File: config.mk
export PLATFORM = asap7
export DESIGN_NAME = tx_packet_scheduler
export DESIGN_NICKNAME = d
export VERILOG_FILES = /design/src/rtl/tx_packet_scheduler.sv
export SDC_FILE = /design/constraint.sdc
export NUM_CORES = 1
export LEC_CHECK = 0
export ABC_AREA = 1
export BUFFER_PORTS_ARGS = -buffer_cell BUFx4_ASAP7_75t_R
export CORE_MARGIN = 1.5
export CORE_UTILIZATION = 40
export CORNER = TC
export DETAILED_ROUTE_END_ITERATION = 10
export GPL_TIMING_DRIVEN = 0
export PLACE_DENSITY = 0.68
export SLEW_MARGIN = 20
export SYNTH_ARGS = -nofsm -noshare
export SYNTH_HDL_FRONTEND = slang
export SYNTH_SLANG_ARGS = --single-unit
File: constraint.sdc
# times in ps, capacitances in fF
create_clock -name clk -period 470 [get_ports clk]
set_clock_uncertainty 10 [all_clocks]
set_input_delay 47 -clock clk [delete_from_list [all_inputs] [get_ports clk]]
set_output_delay 47 -clock clk [all_outputs]
set_load 0.5 [all_outputs]
File: src/rtl/tx_packet_scheduler.sv
// rtl/tx_packet_scheduler.sv - two-channel round-robin scheduler feeding the transmit packetizer
module tx_packet_scheduler #(
   parameter int GAP_CYCLES     = 4,
   parameter int TIMEOUT_CYCLES = 65535
) (
   input  logic        clk,
   input  logic        rst_n,
   input  logic [1:0]  req,
   input  logic [15:0] req_len0,
   input  logic [15:0] req_len1,
   input  logic [1:0]  req_bpsk,
   output logic [1:0]  grant,
   output logic        src_sel,
   output logic [15:0] pkt_length,
   output logic        pkt_is_bpsk,
   output logic        pkt_en,
   input  logic        hdr_vld,
   input  logic        tx_tvalid,
   input  logic        tx_tready,
   input  logic        tx_tlast,
   output logic        busy,
   output logic        pkt_done,
   output logic        err_abort,
   output logic        err_zero_len
);

   typedef enum logic [2:0] {IDLE, LOAD, WAIT_HDR, BUSY, GAP} state_t;

   // Terminal counts: the gap counter and timeout counter both start at 0.
   localparam logic [15:0] GAP_LAST     = 16'(GAP_CYCLES - 1);
   localparam logic [15:0] TIMEOUT_LAST = 16'(TIMEOUT_CYCLES - 1);

   state_t      state;
   logic        last_served;
   logic [15:0] gap_cnt;
   logic [15:0] to_cnt;

   logic        win;
   logic [15:0] win_len;
   logic        tlast_acc;
   logic        to_hit;

   assign tlast_acc = tx_tvalid & tx_tready & tx_tlast;
   assign to_hit    = (to_cnt == TIMEOUT_LAST);

   // Round-robin pick: a lone requester wins, on a tie the channel not served last wins.
   always_comb begin
      win = req[1];
      if (req == 2'b11) begin
         win = ~last_served;
      end
      win_len = win ? req_len1 : req_len0;
   end

   // Packet sequencer with all outputs registered.
   always_ff @(posedge clk) begin
      if (!rst_n) begin
         state        <= IDLE;
         last_served  <= 1'b1;
         gap_cnt      <= '0;
         to_cnt       <= '0;
         grant        <= 2'b00;
         src_sel      <= 1'b0;
         pkt_length   <= '0;
         pkt_is_bpsk  <= 1'b1;
         pkt_en       <= 1'b0;
         busy         <= 1'b0;
         pkt_done     <= 1'b0;
         err_abort    <= 1'b0;
         err_zero_len <= 1'b0;
      end else begin
         grant        <= 2'b00;
         pkt_done     <= 1'b0;
         err_abort    <= 1'b0;
         err_zero_len <= 1'b0;
         case (state)
            IDLE: begin
               if (req != 2'b00) begin
                  grant       <= win ? 2'b10 : 2'b01;
                  src_sel     <= win;
                  pkt_length  <= win_len;
                  pkt_is_bpsk <= req_bpsk[win];
                  last_served <= win;
                  if (win_len == 16'd0) begin
                     // Nothing to send: drop the request and stay idle.
                     err_zero_len <= 1'b1;
                  end else begin
                     state  <= LOAD;
                     pkt_en <= 1'b1;
                     busy   <= 1'b1;
                  end
               end
            end
            LOAD: begin
               state  <= WAIT_HDR;
               to_cnt <= '0;
            end
            WAIT_HDR, BUSY: begin
               if (state == BUSY && tlast_acc) begin
                  // A tlast on the timeout cycle still completes the packet normally.
                  state    <= GAP;
                  pkt_done <= 1'b1;
                  pkt_en   <= 1'b0;
                  gap_cnt  <= '0;
               end else if (to_hit) begin
                  state     <= GAP;
                  err_abort <= 1'b1;
                  pkt_en    <= 1'b0;
                  gap_cnt   <= '0;
               end else begin
                  to_cnt <= to_cnt + 16'd1;
                  if (state == WAIT_HDR && hdr_vld) begin
                     state <= BUSY;
                  end
               end
            end
            GAP: begin
               if (gap_cnt == GAP_LAST) begin
                  state <= IDLE;
                  busy  <= 1'b0;
               end else begin
                  gap_cnt <= gap_cnt + 16'd1;
               end
            end
            default: begin
               state  <= IDLE;
               pkt_en <= 1'b0;
               busy   <= 1'b0;
            end
         endcase
      end
   end

endmodule

==> results of run 1 <==
power groups by stage:
stage          Sequential [mW]  Combinational, mW  Clock [mW]
2_1_floorplan            0.187             0.0813           0
3_3_place_gp             0.188              0.118           0
3_5_place_dp             0.188              0.118           0
4_1_cts                  0.182              0.119       0.111
5_1_grt                  0.182              0.124       0.117
6_report                 0.182              0.117       0.110
area by class of cell:
cell class	instances	area share, %
buffer	10	1.64
clock buffer	16	2.61
inverter	100	7.18
multi-input combinational	271	44.8
sequential	61	28.9
tap	82	3.89
timing repair buffer	66	11.0
cells by family (layout without fill, tap and decap cells):
kind of cell,Yosys count,after routing,share of synthesized area (%)
xor+xnor,4,4,1.26
simple gates,189,189,35.4
flops,61,61,35.0
compound gates,78,78,17.6
buf+inv,110,192,10.7
how the worst min path moves through the flow:
stage,endpoint,cells past startpoint,slack (ps),startpoint
3_5_place_dp,pkt_en$_SDFFE_PN0P_,1,45,pkt_en$_SDFFE_PN0P_
6_report,pkt_is_bpsk$_SDFFE_PN1P_,3,4,req_bpsk[1]
4_1_cts,pkt_is_bpsk$_SDFFE_PN1P_,3,3,req_bpsk[1]
5_1_grt,pkt_is_bpsk$_SDFFE_PN1P_,3,2,req_bpsk[1]
2_1_floorplan,pkt_en$_SDFFE_PN0P_,1,41,pkt_en$_SDFFE_PN0P_
3_3_place_gp,pkt_is_bpsk$_SDFFE_PN1P_,1,44,pkt_is_bpsk$_SDFFE_PN1P_
registers in the layout, indices dropped and copies added, names as in the netlist:
register	flops
busy	1
pkt_is_bpsk	1
src_sel	1
pkt_en	1
last_served	1
pkt_length	16
state	3
to_cnt	16
gap_cnt	16
err_zero_len	1
err_abort	1
pkt_done	1
grant	2
critical path, stage by stage, from the launching register on:
cell and delay [ps]:
DFFHQNx1_ASAP7_75t_R 68, INVx2_ASAP7_75t_R 12, AOI21x1_ASAP7_75t_R 46, BUFx6f_ASAP7_75t_R 42, NAND2x1_ASAP7_75t_R 16, NAND2x1_ASAP7_75t_R 14
NAND2x1_ASAP7_75t_R 12, NOR2x1_ASAP7_75t_R 13, NAND2x1_ASAP7_75t_R 15, OAI21x1_ASAP7_75t_R 23, AOI21x1_ASAP7_75t_R 18, AND2x4_ASAP7_75t_R 25
NOR2x2_ASAP7_75t_R 9
cells in the mapped netlist:
cell type,count,area [sq um]
DFFHQNx1_ASAP7_75t_R,61,17.8
AOI21x1_ASAP7_75t_R,20,2.33
NAND3x1_ASAP7_75t_R,3,0.481
AOI221x1_ASAP7_75t_R,3,0.612
NOR2x2_ASAP7_75t_R,5,0.729
NAND2x2_ASAP7_75t_R,7,1.02
AO32x1_ASAP7_75t_R,15,1.75
OAI22x1_ASAP7_75t_R,1,0.146
BUFx6f_ASAP7_75t_R,3,0.437
OA21x2_ASAP7_75t_R,9,0.919
OA22x2_ASAP7_75t_R,1,0.146
INVx2_ASAP7_75t_R,3,0.175
AOI22x1_ASAP7_75t_R,1,0.146
AND2x4_ASAP7_75t_R,3,0.437
BUFx4f_ASAP7_75t_R,1,0.117
NAND2x1_ASAP7_75t_R,78,6.82
XNOR2x2_ASAP7_75t_R,1,0.160
AND4x1_ASAP7_75t_R,8,0.816
NOR2x1_ASAP7_75t_R,36,3.15
AOI211x1_ASAP7_75t_R,1,0.175
OA211x2_ASAP7_75t_R,1,0.117
BUFx2_ASAP7_75t_R,5,0.365
INVx1_ASAP7_75t_R,97,4.24
XOR2x2_ASAP7_75t_R,3,0.481
OR2x2_ASAP7_75t_R,2,0.175
OR3x1_ASAP7_75t_R,6,0.525
NOR3x1_ASAP7_75t_R,3,0.481
AO21x1_ASAP7_75t_R,15,1.31
BUFx3_ASAP7_75t_R,1,0.0875
AND3x2_ASAP7_75t_R,1,0.102
AND3x1_ASAP7_75t_R,16,1.40
AND2x2_ASAP7_75t_R,21,1.84
OAI21x1_ASAP7_75t_R,11,1.28
metal layers:
metal	global-route usage [%]	share of wire, %	up-vias
M5	2.68	4.4	0
M1	-	-	1537
M4	3.29	11	49
M2	12.5	39	1808
M6	0	0	0
M7	0	0	-
M3	11.2	46	171
==> results by group, run 1 <==
Layout
  – Share of final-layout standard cells stronger than drive strength 1: between 20 and 30%
  – Count of antenna diodes in the layout: 0
  – Most common library cell in the layout ignoring fill and taps: INVx1_ASAP7_75t_R
  – Area used by sequential logic in the layout: between 15 and 20 sq um
  – Count of nets after finishing: between 500 and 600
  – Commonest cells after routing, fill and taps aside: INVx1_ASAP7_75t_R (97), NAND2x1_ASAP7_75t_R (78), BUFx4_ASAP7_75t_R (75)
  – Cell Count, Final, Fillers Out: 606
  – Number of inserted filler cells in the final layout: 693
  – Synthesis-to-finish area growth: 21.1%
  – Total non-filler cell area in the finished layout: 61.5 sq um
  – Total area of multi-input combinational cells: around 28 sq um
  – Fin util: between 40% and 50%

Clocking
  – Quantity of hold-fixing buffers added after cts: 0
  – Clock network latency to the later pin of the worst-skew pair: between 60 and 70 ps
  – Post-CTS Repair Setup Buffers: 0
  – Sinks on the clock net: ~60
  – Maximum clock insertion buffer count: 2
  – Root Buffer: BUFx4_ASAP7_75t_R
  – Clock slew at reported path FFs: a little over 20 ps
  – Inserted Clock Buffers: 9
  – PostCTS Resize Cnt: 0
  – Deepest level of the CTS H-tree: 3
  – CTS tree: done

Critical path
  – Launching point of the worst reg2reg path: last_served$_SDFFE_PN1P_
  – Worst path arrival time: approximately 380 ps
  – Destination of the worst register-to-register timing path: state[0]$_SDFFE_PN0P_
  – Startpoint kind of the worst setup timing path: flop
  – Startpoint of the most critical setup path: last_served$_SDFFE_PN1P_
  – Cell count of the worst reg-to-reg path: 12
  – Setup crit end: state[0]$_SDFFE_PN0P_
  – Data required time of the worst path: slightly above 500 ps
  – Worst-path fanout max: 10
  – Setup slack of the worst register-to-register path: 130 ps
  – CP endpoint kind: flop
  – Crit Path Category: reg2reg

Die
  – # rows: slightly above 40
  – Chip height: roughly 14 um
  – X dimension of the die: about 14 um
  – DIE AREA: 203 sq um
  – Number of I/O pins: 67
  – Initial core utilization: between 40% and 50%
  – Floorplan Core Area: between 100 and 150 sq um

Pwr
  – Part of the total power dissipated in the clock network: 26.8%
  – Total Power: between 0.4 and 0.5 mW
  – Static Leak: 53.6 nW
  – Worst IR drop on VDD: about 2.7 mV
  – Net Switching: roughly 0.12 mW
  – Combinational group share of total power: between 20% and 30%
  – Total internal power: between 0.2 and 0.3 mW
  – Switching power as a share of total power: 30.1%
  – Fraction of power consumed by sequential logic: between 40% and 50%
  – Pwr Density: around 6600 nW/um^2

STA
  – Worst hold margin: ~4.2 ps
  – Total of endpoints with negative setup slack in the final report: 0
  – Actual transition at the worst max-transition pin: just over 100 ps
  – Final cycle utilization of the critical path: between 70% and 80%
  – Worst Slack Setup Final: around 130 ps
  – Max Slew Vio Count: 0
  – Max Clock Freq: 2940 MHz
  – Unrepaired setup endpoints after global routing: false
  – Accumulated negative setup slack: 0 ps
  – Number of hold violations in the final report: 0
  – Shortest clock period the worst path allows after layout: 340 ps
  – Headroom to the max-slew limit: just under 70%

Place
  – Sum of net half-perimeters after detailed placement: ~770 um
  – RD Place Congestion: around 0.53
  – Post-DP Area: between 50 and 60 sq um
  – Number of buffers inserted by port buffering: 66
  – Worst setup slack before clock tree synthesis: approximately 120 ps
  – Number of placed instances, taps included: 590

Routing
  – Vias/cell: 5.88
  – Sum of M3 wire segment lengths after detailed routing: roughly 440 um
  – Number of detailed-routing iterations run before antenna repair: 2
  – DRC violations left: 0
  – WL per Instance: about 1.6 um
  – Number of DRC markers in iteration 0: 81
  – Post-route antenna net violation count: 0
  – Wire length on M4: a little over 100 um
  – Wire length on M2: 371 um
  – Detailed-route via count: approximately 3600
  – Detailed-route wire length: between 900 and 1000 um

Global route
  – Wire length of the first global-routing pass: 1620 um
  – Pin count of the biggest net entering global routing: 11
  – Global-route usage over all layers: roughly 6.0%
  – Global-route congestion overflow total: 0
  – Number of global-route vias before repair: 3489

Min path
  – Min-Delay Path Class: in2reg

Status
  – Status: finished clean

Synthesis
  – Mean instance size in the synthesized netlist: about 0.11 sq um
  – Sequential fraction of the synthesis area: 35.0%
  – Post-synthesis instance area: 50.8 sq um
  – Synth warn: 1
  – Post-synthesis net count: 484
  – Register bit count reported by yosys: 61
  – Number of library cell types mapped by synthesis: 33
  – Post-synthesis instance total: 442

Run
  – Max capacitance violation total: 0
Note: power is estimated with default switching activity, not from simulation.
==> run 2: changes to the inputs <==
==> constraint.sdc (replaced) <==
# times in ps, capacitances in fF
create_clock -name clk -period 315 [get_ports clk]
set_clock_uncertainty 10 [all_clocks]
set_input_delay 31.5 -clock clk [delete_from_list [all_inputs] [get_ports clk]]
set_output_delay 31.5 -clock clk [all_outputs]
set_load 0.5 [all_outputs]
==> run 2 against run 1 <==
Compared with the run above: core utilization grew 2.9 points; die area unchanged; final cell count rose by 5.9%; global-route usage increased by 0.11 points; sequential power is 48% higher; fmax is 9.4% higher; non-clock buffer count up 37; via count up 5.9%; wire length is 5.1% higher; first-iteration DRC count is 7.4% lower; combinational power up 61%; critical endpoint is now gap_cnt[6]$_SDFFE_PN0P_; largest cell class unchanged; largest power group unchanged; highest routed layer unchanged.
==> results by group, run 2 (synthesis gave the netlist of run 1 again) <==
Layout
  – Number of inserted filler cells in the final layout: a little over 700
  – Largest registers: gap_cnt x16, pkt_length x16, to_cnt x16
  – Synthesis-to-finish area growth: 28.3%
  – Count of antenna diodes in the layout: 0
  – Count of nets after finishing: roughly 600
  – Share of final-layout standard cells stronger than drive strength 1: roughly 34%
  – Most common library cell in the layout ignoring fill and taps: INVx1_ASAP7_75t_R
  – Commonest cells after routing, fill and taps aside: INVx1_ASAP7_75t_R (94), NAND2x1_ASAP7_75t_R (77), BUFx4_ASAP7_75t_R (75)
  – Total non-filler cell area in the finished layout: about 65 sq um

Die
  – Initial core utilization: between 40 and 50%
  – Number of I/O pins: between 60 and 70
  – X dimension of the die: 14.3 um
  – # rows: just over 40
  – DIE AREA: slightly above 200 sq um
  – Chip height: approximately 14 um
  – Floorplan Core Area: 124 sq um

STA
  – Number of hold violations in the final report: 0
  – Headroom to the max-slew limit: between 60% and 70%
  – Final cycle utilization of the critical path: 98.7%
  – Worst hold margin: between 4 and 5 ps
  – Unrepaired setup endpoints after global routing: true
  – Max Slew Vio Count: 0
  – Max Clock Freq: roughly 3200 MHz
  – Total of endpoints with negative setup slack in the final report: 0
  – Actual transition at the worst max-transition pin: between 90 and 100 ps
  – Shortest clock period the worst path allows after layout: roughly 310 ps

Critical path
  – Crit Path Category: reg2reg
  – CP endpoint kind: flop
  – Worst-path fanout max: 7
  – Max stage delay on crit path: about 64 ps
  – Data required time of the worst path: roughly 350 ps
  – Worst path arrival time: between 300 and 400 ps
  – Destination of the worst register-to-register timing path: gap_cnt[6]$_SDFFE_PN0P_
  – List of cells traversed by the critical path: NOR2x2 > AND3x2 > NAND2x2 > NOR2x2 > AOI21x1 > NAND2x2 > BUFx3 > NAND2x1 > NAND2x1 > AND3x1
  – Setup slack of the worst register-to-register path: roughly 4 ps
  – Startpoint kind of the worst setup timing path: flop
  – Launching point of the worst reg2reg path: to_cnt[10]$_SDFFE_PN0P_
  – Cell at the slowest stage of the critical path: DFFHQNx1_ASAP7_75t_R
  – Cell count of the worst reg-to-reg path: 10

Clocking
  – Root Buffer: BUFx4_ASAP7_75t_R
  – Inserted Clock Buffers: 9
  – CTS tree: done
  – Clock network latency to the later pin of the worst-skew pair: between 60 and 70 ps
  – Maximum clock insertion buffer count: 2
  – Deepest level of the CTS H-tree: 3
  – Clock slew at reported path FFs: around 20 ps
  – Sinks on the clock net: 61

Routing
  – Post-route antenna net violation count: 0
  – Sum of M3 wire segment lengths after detailed routing: 486 um
  – Detailed-route via count: 3777
  – Wire length on M2: around 380 um
  – Wire length on M4: around 100 um
  – Vias/cell: 5.88
  – Detailed-route wire length: 1010 um
  – Number of detailed-routing iterations run before antenna repair: 2
  – Number of DRC markers in iteration 0: 75
  – WL per Instance: between 1.5 and 2 um
  – DRC violations left: 0

Min path
  – Worst hold path cell count: 4
  – End point of the worst hold path: pkt_is_bpsk$_SDFFE_PN1P_
  – Min-Delay Path Class: in2reg
  – Launch point of the worst hold path: req_bpsk[0]

Pwr
  – Worst IR drop on VDD: between 5 and 6 mV
  – Pwr Density: 9570 nW/um^2
  – Total Power: 0.623 mW
  – Static Leak: a little over 60 nW

Place
  – Post-DP Area: about 60 sq um
  – RD Place Congestion: 0.535
  – Sum of net half-perimeters after detailed placement: around 760 um
  – Number of buffers inserted by port buffering: 66

Global route
  – Wire length of the first global-routing pass: 1640 um
  – Global-route usage over all layers: under 10%
  – Pin count of the biggest net entering global routing: 11
  – Global-route congestion overflow total: 0
  – Number of global-route vias before repair: roughly 3600

Status
  – Status: finished clean

Run
  – Max capacitance violation total: 0
run 2: layout make-up:
type                       count  area, sq um  share of cell area (%)
sequential                    61         17.8                    27.3
timing repair buffer         103         10.1                    15.6
buffer                        10         1.06                    1.63
tap                           82         2.39                    3.67
clock buffer                  15         1.57                    2.42
inverter                     100         4.51                    6.92
multi-input combinational    271         27.7                    42.5
run 2: repair_timing:
| action | 4_1_cts | 5_1_grt |
|---|---|---|
| resized for setup | 3 | 13 |
| pin swaps | 4 | 17 |
| hold endpoints to repair | 1 | 0 |
| setup buffers | 16 | 18 |
| gates cloned | 0 | 2 |
| hold buffers | 1 | 0 |
| setup endpoints to repair | 30 | 25 |
run 2: through the flow:
| step | util, % | std cells | setup WS [ps] | setup TNS [ps] |
|---|---|---|---|---|
| after global placement | 48.2 | 590 | -25.3 | -364 |
| after detailed placement | 48.2 | 590 | -26.4 | -406 |
| after floorplan | - | 442 | -1.08 | -1.08 |
| final | 52.4 | 642 | 4.03 | 0 |
| after CTS | 50.7 | 622 | -0.879 | -1.45 |
| after global routing | 52.4 | 642 | -9.73 | -69.4 |
run 2: worst max path at each step:
stage                                  start                      end  slack [ps]
finish               to_cnt[10]$_SDFFE_PN0P_  gap_cnt[6]$_SDFFE_PN0P_           4
global route          to_cnt[5]$_SDFFE_PN0P_  to_cnt[14]$_SDFFE_PN0P_         -10
CTS                  to_cnt[10]$_SDFFE_PN0P_   to_cnt[7]$_SDFFE_PN0P_        -0.9
detailed placement  last_served$_SDFFE_PN1P_    state[0]$_SDFFE_PN0P_         -26
global placement    last_served$_SDFFE_PN1P_    state[0]$_SDFFE_PN0P_         -25
floorplan           last_served$_SDFFE_PN1P_    state[0]$_SDFFE_PN0P_          -1
run 2: per-layer routing:
metal	up-vias	part of all wire [%]	global-route usage, %
M5	0	3.2	2.10
M4	44	10	3.86
M3	153	48	11.9
M6	0	0	0
M1	1610	-	-
M2	1970	38	12.2
M7	-	0	0
run 2: critical path: cells and delay by family, from the launching register on:
family	cells	cell delay, ps
AOI/OAI and AO/OA	1	30
DFF	1	64
and+or+nand+nor	8	164
buffers and inverters	1	27
run 2: where the power goes:
group / switching, mW / internal [mW]
combinational: 0.0963 / 0.0921
sequential: 0.00926 / 0.261
clock: 0.0815 / 0.0831
total: 0.187 / 0.436
